File: src/rtl/tiny_slot_scheduler.sv
// Time-multiplexes one 8-bit pad slot between NUM_PROJ user designs.
// A switch drains the pads, then holds the new owner in reset before handing it the pads.
module tiny_slot_scheduler #(
   parameter int NUM_PROJ      = 4,
   parameter int GUARD_CYCLES  = 4,
   parameter int SETTLE_CYCLES = 8,
   localparam int IDW = (NUM_PROJ > 1) ? $clog2(NUM_PROJ) : 1
) (
   input  logic                  wb_clk_i,
   input  logic                  wb_rst_i,
   input  logic                  sel_req,
   input  logic [IDW-1:0]        sel_id,
   output logic                  sel_ack,
   output logic                  sel_err,
   input  logic [7:0]            pad_in,
   output logic [8*NUM_PROJ-1:0] proj_in,
   input  logic [8*NUM_PROJ-1:0] proj_out,
   output logic [NUM_PROJ-1:0]   proj_rst,
   output logic [7:0]            pad_out,
   output logic [7:0]            pad_oeb,
   output logic [IDW-1:0]        active_id,
   output logic                  busy
);

   typedef enum logic [1:0] {
      ST_ACTIVE = 2'd0,
      ST_DRAIN  = 2'd1,
      ST_SETTLE = 2'd2
   } state_t;

   localparam logic [7:0]   GUARD_LD  = 8'(GUARD_CYCLES);
   localparam logic [7:0]   SETTLE_LD = 8'(SETTLE_CYCLES);
   localparam logic [IDW:0] NP        = NUM_PROJ[IDW:0];

   state_t                state_q, state_d;
   logic [IDW-1:0]        active_q, active_d;
   logic [IDW-1:0]        pending_q, pending_d;
   logic [7:0]            cnt_q, cnt_d;
   logic                  ack_q, ack_d;
   logic                  err_q, err_d;
   logic                  busy_q, busy_d;
   logic                  drive_q, drive_d;
   logic [7:0]            oeb_q, oeb_d;
   logic [NUM_PROJ-1:0]   rst_q, rst_d;
   logic [NUM_PROJ-1:0]   in_en_q, in_en_d;
   logic                  sel_valid;
   logic [7:0]            out_mux;

   assign sel_valid = ({1'b0, sel_id} < NP);

   always_comb begin
      state_d   = state_q;
      active_d  = active_q;
      pending_d = pending_q;
      cnt_d     = cnt_q;
      ack_d     = 1'b0;
      err_d     = 1'b0;
      case (state_q)
         ST_ACTIVE: begin
            if (sel_req) begin
               ack_d = 1'b1;
               if (!sel_valid) begin
                  err_d = 1'b1;
               end else if (sel_id != active_q) begin
                  pending_d = sel_id;
                  state_d   = ST_DRAIN;
                  cnt_d     = GUARD_LD;
               end
            end
         end
         ST_DRAIN: begin
            // Ownership moves on the same edge that starts the reset hold.
            if (cnt_q <= 8'd1) begin
               state_d  = ST_SETTLE;
               active_d = pending_q;
               cnt_d    = SETTLE_LD;
            end else begin
               cnt_d = cnt_q - 8'd1;
            end
         end
         ST_SETTLE: begin
            if (cnt_q <= 8'd1) begin
               state_d = ST_ACTIVE;
               cnt_d   = 8'd0;
            end else begin
               cnt_d = cnt_q - 8'd1;
            end
         end
         default: begin
            state_d = ST_SETTLE;
            cnt_d   = SETTLE_LD;
         end
      endcase
   end

   // Output controls are computed from the next state so they are flops, not decodes.
   always_comb begin
      busy_d  = (state_d != ST_ACTIVE);
      drive_d = (state_d == ST_ACTIVE);
      oeb_d   = drive_d ? 8'h00 : 8'hFF;
   end

   generate
      for (genvar gi = 0; gi < NUM_PROJ; gi++) begin : g_proj
         assign rst_d[gi]   = (active_d != IDW'(gi)) || (state_d == ST_SETTLE);
         assign in_en_d[gi] = (active_d == IDW'(gi)) && (state_d != ST_DRAIN);
         assign proj_in[gi*8 +: 8] = in_en_q[gi] ? pad_in : 8'h00;
      end
   endgenerate

   always_comb begin
      out_mux = 8'h00;
      for (int k = 0; k < NUM_PROJ; k++) begin
         if (active_q == IDW'(k)) begin
            out_mux = proj_out[k*8 +: 8];
         end
      end
   end

   always_ff @(posedge wb_clk_i) begin
      if (wb_rst_i) begin
         state_q   <= ST_SETTLE;
         active_q  <= '0;
         pending_q <= '0;
         cnt_q     <= SETTLE_LD;
         ack_q     <= 1'b0;
         err_q     <= 1'b0;
         busy_q    <= 1'b1;
         drive_q   <= 1'b0;
         oeb_q     <= 8'hFF;
         rst_q     <= '1;
         in_en_q   <= NUM_PROJ'(1);
      end else begin
         state_q   <= state_d;
         active_q  <= active_d;
         pending_q <= pending_d;
         cnt_q     <= cnt_d;
         ack_q     <= ack_d;
         err_q     <= err_d;
         busy_q    <= busy_d;
         drive_q   <= drive_d;
         oeb_q     <= oeb_d;
         rst_q     <= rst_d;
         in_en_q   <= in_en_d;
      end
   end

   assign sel_ack   = ack_q;
   assign sel_err   = err_q;
   assign busy      = busy_q;
   assign active_id = active_q;
   assign pad_oeb   = oeb_q;
   assign proj_rst  = rst_q;
   assign pad_out   = drive_q ? out_mux : 8'h00;

endmodule

File: config.mk
export PLATFORM = asap7
export DESIGN_NAME = tiny_slot_scheduler
export DESIGN_NICKNAME = d
export VERILOG_FILES = /design/src/rtl/tiny_slot_scheduler.sv
export SDC_FILE = /design/constraint.sdc
export NUM_CORES = 1
export LEC_CHECK = 0
export CAP_MARGIN = 30
export CORE_UTILIZATION = 50
export CORNER = BC
export CTS_CLUSTER_SIZE = 25
export DETAILED_ROUTE_END_ITERATION = 10
export DONT_BUFFER_PORTS = 1
export MAX_ROUTING_LAYER = M5
export PLACE_DENSITY = 0.68
export REMOVE_ABC_BUFFERS = 1
export SLEW_MARGIN = 10
export SYNTH_ARGS = -nofsm -noshare
export SYNTH_HDL_FRONTEND = slang
export SYNTH_SLANG_ARGS = --single-unit
File: constraint.sdc
# times in ps, capacitances in fF
create_clock -name wb_clk_i -period 170 [get_ports wb_clk_i]
set_input_delay 17 -clock wb_clk_i [delete_from_list [all_inputs] [get_ports wb_clk_i]]
set_output_delay 17 -clock wb_clk_i [all_outputs]
set_load 10 [all_outputs]
==> results.md, run 1 <==
- Slew margin rel.: 0.7919
- R2r startpoint: active_id[0]$_SDFF_PP0_
- FMAX: 4799 MHz
- Final Hold Vio Count: 0
- Share of layout cells above drive strength 1: 0.6280
- P_leak: 24.77 nW
- Register area share after synthesis: 0.2953
- Final Critical Period: 208.4 ps
- Post-synth top area share: 0.2953
- GP Congestion: 0.5702
- RSZ-0062 raised after global routing: true
- Min-Delay Endpoint: pending_q[0]$_SDFFE_PP0P_
- Violated checks: negative setup slack
- Hold_sp: sel_id[0]
- Area leader, netlist: DFFHQNx1
- Cts bufs inserted: 3
- Die area: 81.47 µm²
- CTS Buffer Depth: 2
- Cell Pwr Density: 39,640 mW/mm²
- Data arrival, critical path: 191 ps
- DRT iter0 DRCs: 36
- Top post-synthesis cells by count: AND2x2 (56), DFFHQNx1 (25), AO21x1 (21)
- DP HPWL: 439.7 µm
- Port Buffers: 0
- TritonCTS clock tree: built
- Largest cells by area after synthesis: DFFHQNx1 (30%), AND2x2 (20%), AO21x1 (7.4%), OA211x2 (6.1%), BUFx2 (3.5%)
- Syn. warnings: 1
- Most frequent cell after synthesis: AND2x2
- Post-synthesis cell count: 216
- Main flop type after synthesis: DFFHQNx1
- Total GRT Usage: 0.1025
- Worst setup margin: -38.39 ps
- M4 wire length: 71 µm
- Vias per cell: 6.347
- Nets: 296
- CP Cell Sequence: BUFx6f -> AND2x2 -> AO21x1 -> OR2x2 -> OA211x2
- Area after DPL: 27.47 µm²
- Diodes inserted: 0
- Worst stage delay on the critical path: 50 ps
- Post-synth cell types: 30
- Max Slew Vio Count: 0
- Wire length of the first global-routing pass: 817 µm
- Clk sink count: 25
- First-pass DRT Iterations: 2
- Core area: 47.02 µm²
- Asr flop ratio synth: 0
- Final setup viols: 25
- Hold WC Path Type: input port to flop
- CTS H-tree lvls: 1
- Initial Utilization: 0.5250
- Mean Syn Cell Area: 0.1143 µm²
- Chip Width: 9.026 µm
- Wl on M2: 163 µm
- CP Class: flop to output port
- Reg clk slew, reported paths: 30 ps
- Layout Skew: 3.378 ps
- Final instance area: 30.14 µm²
- Inst Count DP: 277
- Largest net degree at the start of global routing: 18
- Tcrit/Tclk final: 1.226
- Vias in the first global route: 1,944
- Reg2Reg Capture Point: in_en_q[3]$_SDFF_PP0_
- Worst setup EP type: output port
- Synthesis-to-finish area growth: 22.09%
- VDD IR max: 10.79 mV
- Worst Setup Start Kind: flop
- # fillers: 245
- Root buf cell: BUFx2
- Slowest CP cell: DFFHQNx2
- Crit path required time: 153 ps
- CP max FO: 8
- FF-to-FF setup slack: -27 ps
- Worst-Margin Slew: 66.58 ps
- Io pins: 102
- Later-pin clock latency in the skew report: 36 ps
- Die span in y: 9.026 µm
- Via Count: 1,904
- DRT Wirelength: 539 µm
- WL M3: 243 µm
- Outcome: complete, but fails checks
- Max-cap viol count: 0
- Hold path cells: 3
- Fin cells: 300
- DR WL/cell: 1.797 µm
- FP Rows: 25
- Reg2Reg Depth: 7
- DRC Markers: 0
- Gr ovfl total: 0
- Routed Antenna Nets: 0
- Synth Cell Area: 24.68 µm²
- Seq cells post-synth: 25
==> how the worst max path moves through the flow <==
| stage | start | to | slack (ps) | depth (start not counted) |
|---|---|---|---|---|
| floorplan | pad_oeb[6]$_SDFF_PP1_ | busy | -119 | 1 |
| global placement | active_id[0]$_SDFF_PP0_ | pad_out[6] | -9 | 5 |
| detailed placement | active_id[0]$_SDFF_PP0_ | pad_out[3] | -12 | 5 |
| CTS | active_id[0]$_SDFF_PP0_ | pad_out[3] | -39 | 5 |
| global route | active_id[0]$_SDFF_PP0_ | pad_out[4] | -43 | 5 |
| finish | active_id[0]$_SDFF_PP0_ | pad_out[4] | -38 | 5 |
==> final cells by class <==
class | instances | area (µm²) | share of cell area
Sequential cell | 25 | 7.305 | 0.2424
Inverter | 19 | 0.9477 | 0.03145
Timing Repair Buffer | 46 | 4.739 | 0.1572
Tie cell | 1 | 0.04374 | 0.001451
Tap cell | 50 | 1.458 | 0.04838
Clock buffer | 4 | 0.2916 | 0.009676
Multi-Input combinational cell | 155 | 15.35 | 0.5094
==> power breakdown <==
part	switching (W)	leakage [nW]	internal [W]
clock network	0.0000639	0.174	0.0000316
registers	0.0000335	3.85	0.000313
logic	0.000425	20.7	0.000328
total	0.000523	24.8	0.000672
==> per-layer routing <==
layer,global-route usage,part of all wire
M7,-,0
M6,-,0
M5,0.05071,0.11
M4,0.04010,0.13
M3,0.1613,0.45
M2,0.1342,0.30
==> flip-flops by register name, summed over array words and instances, names as in the netlist <==
signal / cells
cnt_q: 8
in_en_q: 4
proj_rst: 4
active_id: 2
pending_q: 2
state_q: 2
drive_q: 1
pad_oeb: 1
sel_ack: 1
==> cells in the final DEF, fill, tap and decap left out, types with 2 or more instances in the layout <==
cell type,instances
AO21x1,20
AND2x2,54
AND4x2,4
AO21x2,2
OR2x2,9
XNOR2x2,4
AND2x4,2
AND4x1,2
INVx1,16
OR3x1,4
NOR2x2,3
BUFx3,27
NAND2x1,7
AOI21x1,5
OA21x2,7
BUFx6f,6
DFFHQNx1,24
OR3x2,2
AND3x1,7
OAI21x1,2
NOR2x1,3
OA211x2,13
BUFx2,15
==> timing repair <==
action                                  in CTS  in global routing
cloned                                       1                  1
hold endpoints to repair                    11                  0
endpoints found under the setup margin      15                 30
setup buffers                                3                  5
hold buffers                                 9                  0
resized for setup                           13                  8
pin swaps                                    3                  9
==> per-stage QoR <==
step / setup TNS (ps) / worst slack, ps / hold WS [ps] / total power, W / util
floorplan: -1969 / -119.1 / 16.46 / 0.0008661 / -
global placement: -100.4 / -9.301 / 16.98 / 0.001080 / 0.5842
detailed placement: -128.6 / -12.21 / 16.80 / 0.001090 / 0.5842
CTS: -568.5 / -39.13 / 8.215 / 0.001191 / 0.6205
global route: -752.8 / -43.37 / 8.586 / 0.001225 / 0.6409
finish: -637.2 / -38.39 / 10.25 / 0.001195 / 0.6409
==> cells by family after synthesis <==
group                      count (synthesis)  synth area share
AOI/OAI and AO/OA                         50            0.2079
xor gates and xnor gates                   6           0.03957
buffers and inverters                     35           0.09333
other                                      1          0.001772
DFF                                       25            0.2953
and+or+nand+nor                           98            0.3568
adders and majority gates                  1          0.005316
==> critical path: cells and delay by family (launching register included) <==
family                 cells  cell delay [ps]
AOI/OAI and AO/OA          2               54
buffers and inverters      1               18
DFF                        1               50
and+or+nand+nor            2               31
Note: power is estimated with default switching activity, not from simulation.
==> run 2, diff against run 1 <==
--- a/config.mk
+++ b/config.mk
@@ -6,13 +6,15 @@
 export NUM_CORES = 1
 export LEC_CHECK = 0
 export CAP_MARGIN = 30
-export CORE_UTILIZATION = 50
+export CELL_PAD_IN_SITES_DETAIL_PLACEMENT = 1
+export CELL_PAD_IN_SITES_GLOBAL_PLACEMENT = 1
+export CORE_UTILIZATION = 41
 export CORNER = BC
 export CTS_CLUSTER_SIZE = 25
 export DETAILED_ROUTE_END_ITERATION = 10
 export DONT_BUFFER_PORTS = 1
 export MAX_ROUTING_LAYER = M5
-export PLACE_DENSITY = 0.68
+export PLACE_DENSITY = 0.76
 export REMOVE_ABC_BUFFERS = 1
 export SLEW_MARGIN = 10
 export SYNTH_ARGS = -nofsm -noshare
==> run 2 against run 1 <==
  * The run still ends with negative setup slack unresolved
  * Global-route usage fell by 1.1 points
  * Combinational power decreased by 0.9%
  * Critical endpoint is now pad_out[0]
  * Sequential power grew 1%
==> results.md, run 2 (same netlist as run 1, synthesis figures left out) <==
- Outcome: complete, but fails checks
- Violated checks: negative setup slack
- CP Class: flop to output port
- Io pins: 102
- Layout Skew: 4.085 ps
- Crit path required time: 153 ps
- Final Total Pwr: 0.001196 W
- Final Hold Vio Count: 0
- Register bank with the most flops: cnt_q
- Root buf cell: BUFx2
- Wire length of the first global-routing pass: 882 µm
- FMAX: 4664 MHz
- Vias per cell: 6.252
- Synthesis-to-finish area growth: 21.15%
- Max-cap viol count: 0
- CTS H-tree lvls: 1
- Routed Antenna Nets: 0
- Final setup viols: 25
- Die span in y: 9.759 µm
- Port Buffers: 0
- Footprint of the multi-input gates: 15.37 µm²
- Vias in the first global route: 1,904
- Worst Setup Start Kind: flop
- Register area: 7.290 µm²
- Later-pin clock latency in the skew report: 37 ps
- VDD IR max: 9.428 mV
- DRT Wirelength: 558 µm
- DRC Markers: 0
- Gr ovfl total: 0
- Hold WC Path Type: input port to flop
- Chip Width: 9.759 µm
- FP Rows: 28
- Tcrit/Tclk final: 1.261
- Initial Utilization: 0.4228
- DR WL/cell: 1.848 µm
- GP Congestion: 0.5728
- Hold_ws: 10.22 ps
- Diodes inserted: 0
- DP HPWL: 442.1 µm
- CP delay by family, top: compound AO/OA/AOI/OAI gates
- Most frequent cells in the layout: AND2x2 (53), DFFHQNx1 (25), BUFx3 (24)
- Core area: 58.38 µm²
- Slowest CP cell: DFFHQNx1
- DRT iter0 DRCs: 14
- RSZ-0062 raised after global routing: true
- Final Critical Period: 214.4 ps
- Slew margin rel.: 0.7958
- Worst setup EP type: output port
- Largest net degree at the start of global routing: 18
- Data arrival, critical path: 197 ps
- Share of layout cells above drive strength 1: 0.6179
- First-pass DRT Iterations: 2
- CTS Buffer Depth: 2
- Post-place setup slack: -8.373 ps
- # fillers: 427
- Die area: 95.24 µm²
- CP Cell Sequence: BUFx3 -> BUFx6f -> AND2x4 -> AO21x1 -> OR2x2 -> OA211x2
- Max reg flops: 8
- Total GRT Usage: 0.09144
- Via Count: 1,888
- Max Slew Vio Count: 0
- Crit path buffers/inverters: 2
- Clk sink count: 25
- Cts bufs inserted: 3
- Worst-Margin Slew: 65.35 ps
- Worst stage delay on the critical path: 44 ps
- P_leak: 24.33 nW
- Most common cell after layout, fill and taps aside: AND2x2
- Worst setup margin: -44.40 ps
- Nets: 292
- CP max FO: 5
- TritonCTS clock tree: built
- Reg clk slew, reported paths: 32 ps
- Cell Pwr Density: 40,010 mW/mm²
[run 2: layer usage]
metal / routed length [µm] / global-route usage
M7: 0 / -
M6: 0 / -
M5: 34 / 0.03474
M4: 50 / 0.03037
M3: 243 / 0.1272
M2: 230 / 0.1532
[run 2: tightest hold or removal path: stages]
cell    delay [ps]
BUFx2           10
BUFx2           12
AND3x1          10
BUFx2           12
[run 2: path summary, 6_finish.rpt]
kind	start	end	slack [ps]	depth (start not counted)
hold reg to reg	pending_q[1]$_SDFFE_PP0P_	active_id[1]$_SDFF_PP0_	61	2
setup / recovery	active_id[0]$_SDFF_PP0_	pad_out[0]	-44	6
setup reg to reg	active_id[0]$_SDFF_PP0_	cnt_q[5]$_SDFFE_PP0P_	-19	8
hold / removal	sel_req	sel_ack$_SDFF_PP0_	10	4
[run 2: where the power goes]
group	switching, W	internal (W)	total [W]
clock network	0.0000681	0.0000317	0.0000998
logic	0.000423	0.000324	0.000746
registers	0.0000372	0.000313	0.000350
total	0.000528	0.000668	0.00120
[run 2: per-stage QoR]
step           instances  area, µm²    util  TNS [ps]
6_report             302      29.90  0.5122    -501.8
5_1_grt              302      29.90  0.5122    -635.2
4_1_cts              300      29.50  0.5052    -626.8
3_5_place_dp         284      27.73  0.4750    -94.99
3_3_place_gp         284      27.73  0.4750    -79.58
2_1_floorplan        200      23.23       -     -1969
[run 2: timing repair]
| item | CTS | global route |
|---|---|---|
| endpoints found under the hold margin | 11 | 0 |
| resized for setup | 15 | 5 |
| pin swaps | 9 | 12 |
| setup buffers | 3 | 2 |
| hold buffers | 9 | 0 |
| endpoints found under the setup margin | 16 | 28 |
| cloned | 0 | 1 |
[run 2: area by class of cell]
| type | instances | share of cell area |
|---|---|---|
| clock buffer | 4 | 0.009751 |
| inverter | 19 | 0.03023 |
| multi-input combinational | 155 | 0.5139 |
| sequential | 25 | 0.2438 |
| tap | 56 | 0.05461 |
| tie | 1 | 0.001463 |
| timing repair buffer | 42 | 0.1463 |
==> run 3, diff against run 2 <==
--- a/config.mk
+++ b/config.mk
@@ -15,7 +15,6 @@
 export DONT_BUFFER_PORTS = 1
 export MAX_ROUTING_LAYER = M5
 export PLACE_DENSITY = 0.76
-export REMOVE_ABC_BUFFERS = 1
 export SLEW_MARGIN = 10
 export SYNTH_ARGS = -nofsm -noshare
 export SYNTH_HDL_FRONTEND = slang
==> run 3 against run 2 <==
  * The flow still finishes with violations (negative setup slack)
  * Cell count is 3.0% higher
  * Clock-buffer cell count stayed put
  * Critical endpoint unchanged
  * Critical path depth is 1 lower
  * Die area stayed put
  * Power is 0.48% lower
  * Critical path type unchanged
  * Fmax is 2.5% higher
  * Combinational power hardly changed
==> results.md, run 3 (same netlist as run 1, synthesis figures left out) <==
- Outcome: complete, but fails checks
- Violated checks: negative setup slack
- Max-cap viol count: 0
- Worst setup margin: -39.19 ps
- Cell Pwr Density: 39,300 mW/mm²
- Share of layout cells above drive strength 1: 0.6275
- Initial Utilization: 0.4228
- Worst stage delay on the critical path: 48 ps
- DRT Wirelength: 590 µm
- Worst-Margin Slew: 72.82 ps
- Register bank with the most flops: cnt_q
- Routed Antenna Nets: 0
- CTS H-tree lvls: 1
- Gr ovfl total: 0
- Final Critical Period: 209.2 ps
- Total GRT Usage: 0.09914
- TritonCTS clock tree: built
- Vias in the first global route: 1,949
- VDD IR max: 6.751 mV
- Chip Width: 9.759 µm
- P_leak: 24.36 nW
- First-pass DRT Iterations: 2
- DP HPWL: 467.2 µm
- Area after DPL: 27.80 µm²
- CTS Buffer Depth: 2
- Slowest CP cell: DFFHQNx1
- Final instance area: 30.30 µm²
- Die span in y: 9.759 µm
- FP Rows: 28
- Final Hold Vio Count: 0
- Post-place setup slack: -7.904 ps
- Data arrival, critical path: 192 ps
- Slew margin rel.: 0.7724
- CP Class: flop to output port
- CP Cell Sequence: BUFx3 -> AND2x2 -> AO21x1 -> OR2x2 -> OA211x2
- Fin Setup TNS: -532.0 ps
- Worst Setup Start Kind: flop
- Core area: 58.38 µm²
- Nets: 301
- Largest net degree at the start of global routing: 15
- Clk sink count: 25
- Worst setup EP type: output port
- Final setup viols: 28
- Reg clk slew, reported paths: 31 ps
- Synthesis-to-finish area growth: 22.74%
- Root buf cell: BUFx2
- Die area: 95.24 µm²
- RSZ-0062 raised after global routing: true
- Most frequent cells in the layout: AND2x2 (55), BUFx3 (31), DFFHQNx1 (24)
- Crit path required time: 153 ps
- Via Count: 1,948
- FMAX: 4780 MHz
- Most common cell after layout, fill and taps aside: AND2x2
- DR WL/cell: 1.897 µm
- Layout Skew: 4.717 ps
- Vias per cell: 6.264
- Hold WC Path Type: input port to flop
- DRT iter0 DRCs: 43
- Port Buffers: 0
- Later-pin clock latency in the skew report: 37 ps
- Io pins: 102
- Synthesized net count: 261
- CP max FO: 3
- Cts bufs inserted: 3
- Max Slew Vio Count: 0
- Wire length of the first global-routing pass: 941 µm
- Tcrit/Tclk final: 1.231
- GP Congestion: 0.5315
- Max reg flops: 8
- Diodes inserted: 0
- DRC Markers: 0
## run 3: changes by cell type in the layout (fill, tap and decap cells not counted), sizes merged
cell | previous run | this run
BUF | 46 | 55
## run 3: repair_timing
| item | 4_1_cts | 5_1_grt |
|---|---|---|
| pin swaps | 11 | 12 |
| resized for setup | 17 | 3 |
| cloned | 2 | 0 |
| setup buffers | 6 | 3 |
| hold endpoints to repair | 11 | 0 |
| hold buffers | 9 | 0 |
| setup endpoints to repair | 17 | 33 |
## run 3: worst paths after layout
kind | from | endpoint | slack (ps) | depth (start not counted)
worst max-delay path | active_id[0]$_SDFF_PP0_ | pad_out[0] | -39 | 5
worst min-delay path | sel_id[0] | pending_q[0]$_SDFFE_PP0P_ | 10 | 3
worst max register to register | active_id[0]$_SDFF_PP0_ | in_en_q[2]$_SDFF_PP0_ | -19 | 7
worst min register to register | cnt_q[4]$_SDFFE_PP0P_ | cnt_q[4]$_SDFFE_PP0P_ | 63 | 3
## run 3: layout make-up
type | count | area, µm²
clock buffers | 4 | 0.2916
flip-flops and latches | 25 | 7.305
tie cells | 1 | 0.04374
well taps | 56 | 1.633
inverters | 19 | 0.8894
repair buffers | 51 | 4.899
multi-input cells | 155 | 15.24
fillers | 443 | 28.08
## run 3: worst max-delay path: cells and delay by family (launching register included)
kind	cells	cell delay, ps
flops	1	48
buf+inv	1	21
simple gates	2	31
compound gates	2	54
## run 3: metrics by stage
stage                     total power (W)  hold slack, ps  utilization  instances
after floorplan                 0.0009746           16.46            -        216
after global placement           0.001077           16.78       0.4763        288
after detailed placement         0.001083           17.01       0.4763        288
after CTS                        0.001192           8.533       0.5140        309
after global routing             0.001225           8.464       0.5190        311
final                            0.001191           9.819       0.5190        311
## run 3: power breakdown
part | switching [W] | internal, W
registers | 0.0000347 | 0.000314
clock network | 0.0000649 | 0.0000317
logic | 0.000428 | 0.000317
## run 3: per-layer routing
metal	routed length (µm)	GRT usage
M5	53	0.04310
M4	54	0.03163
M2	225	0.1645
M6	0	-
M7	0	-
M3	257	0.1362
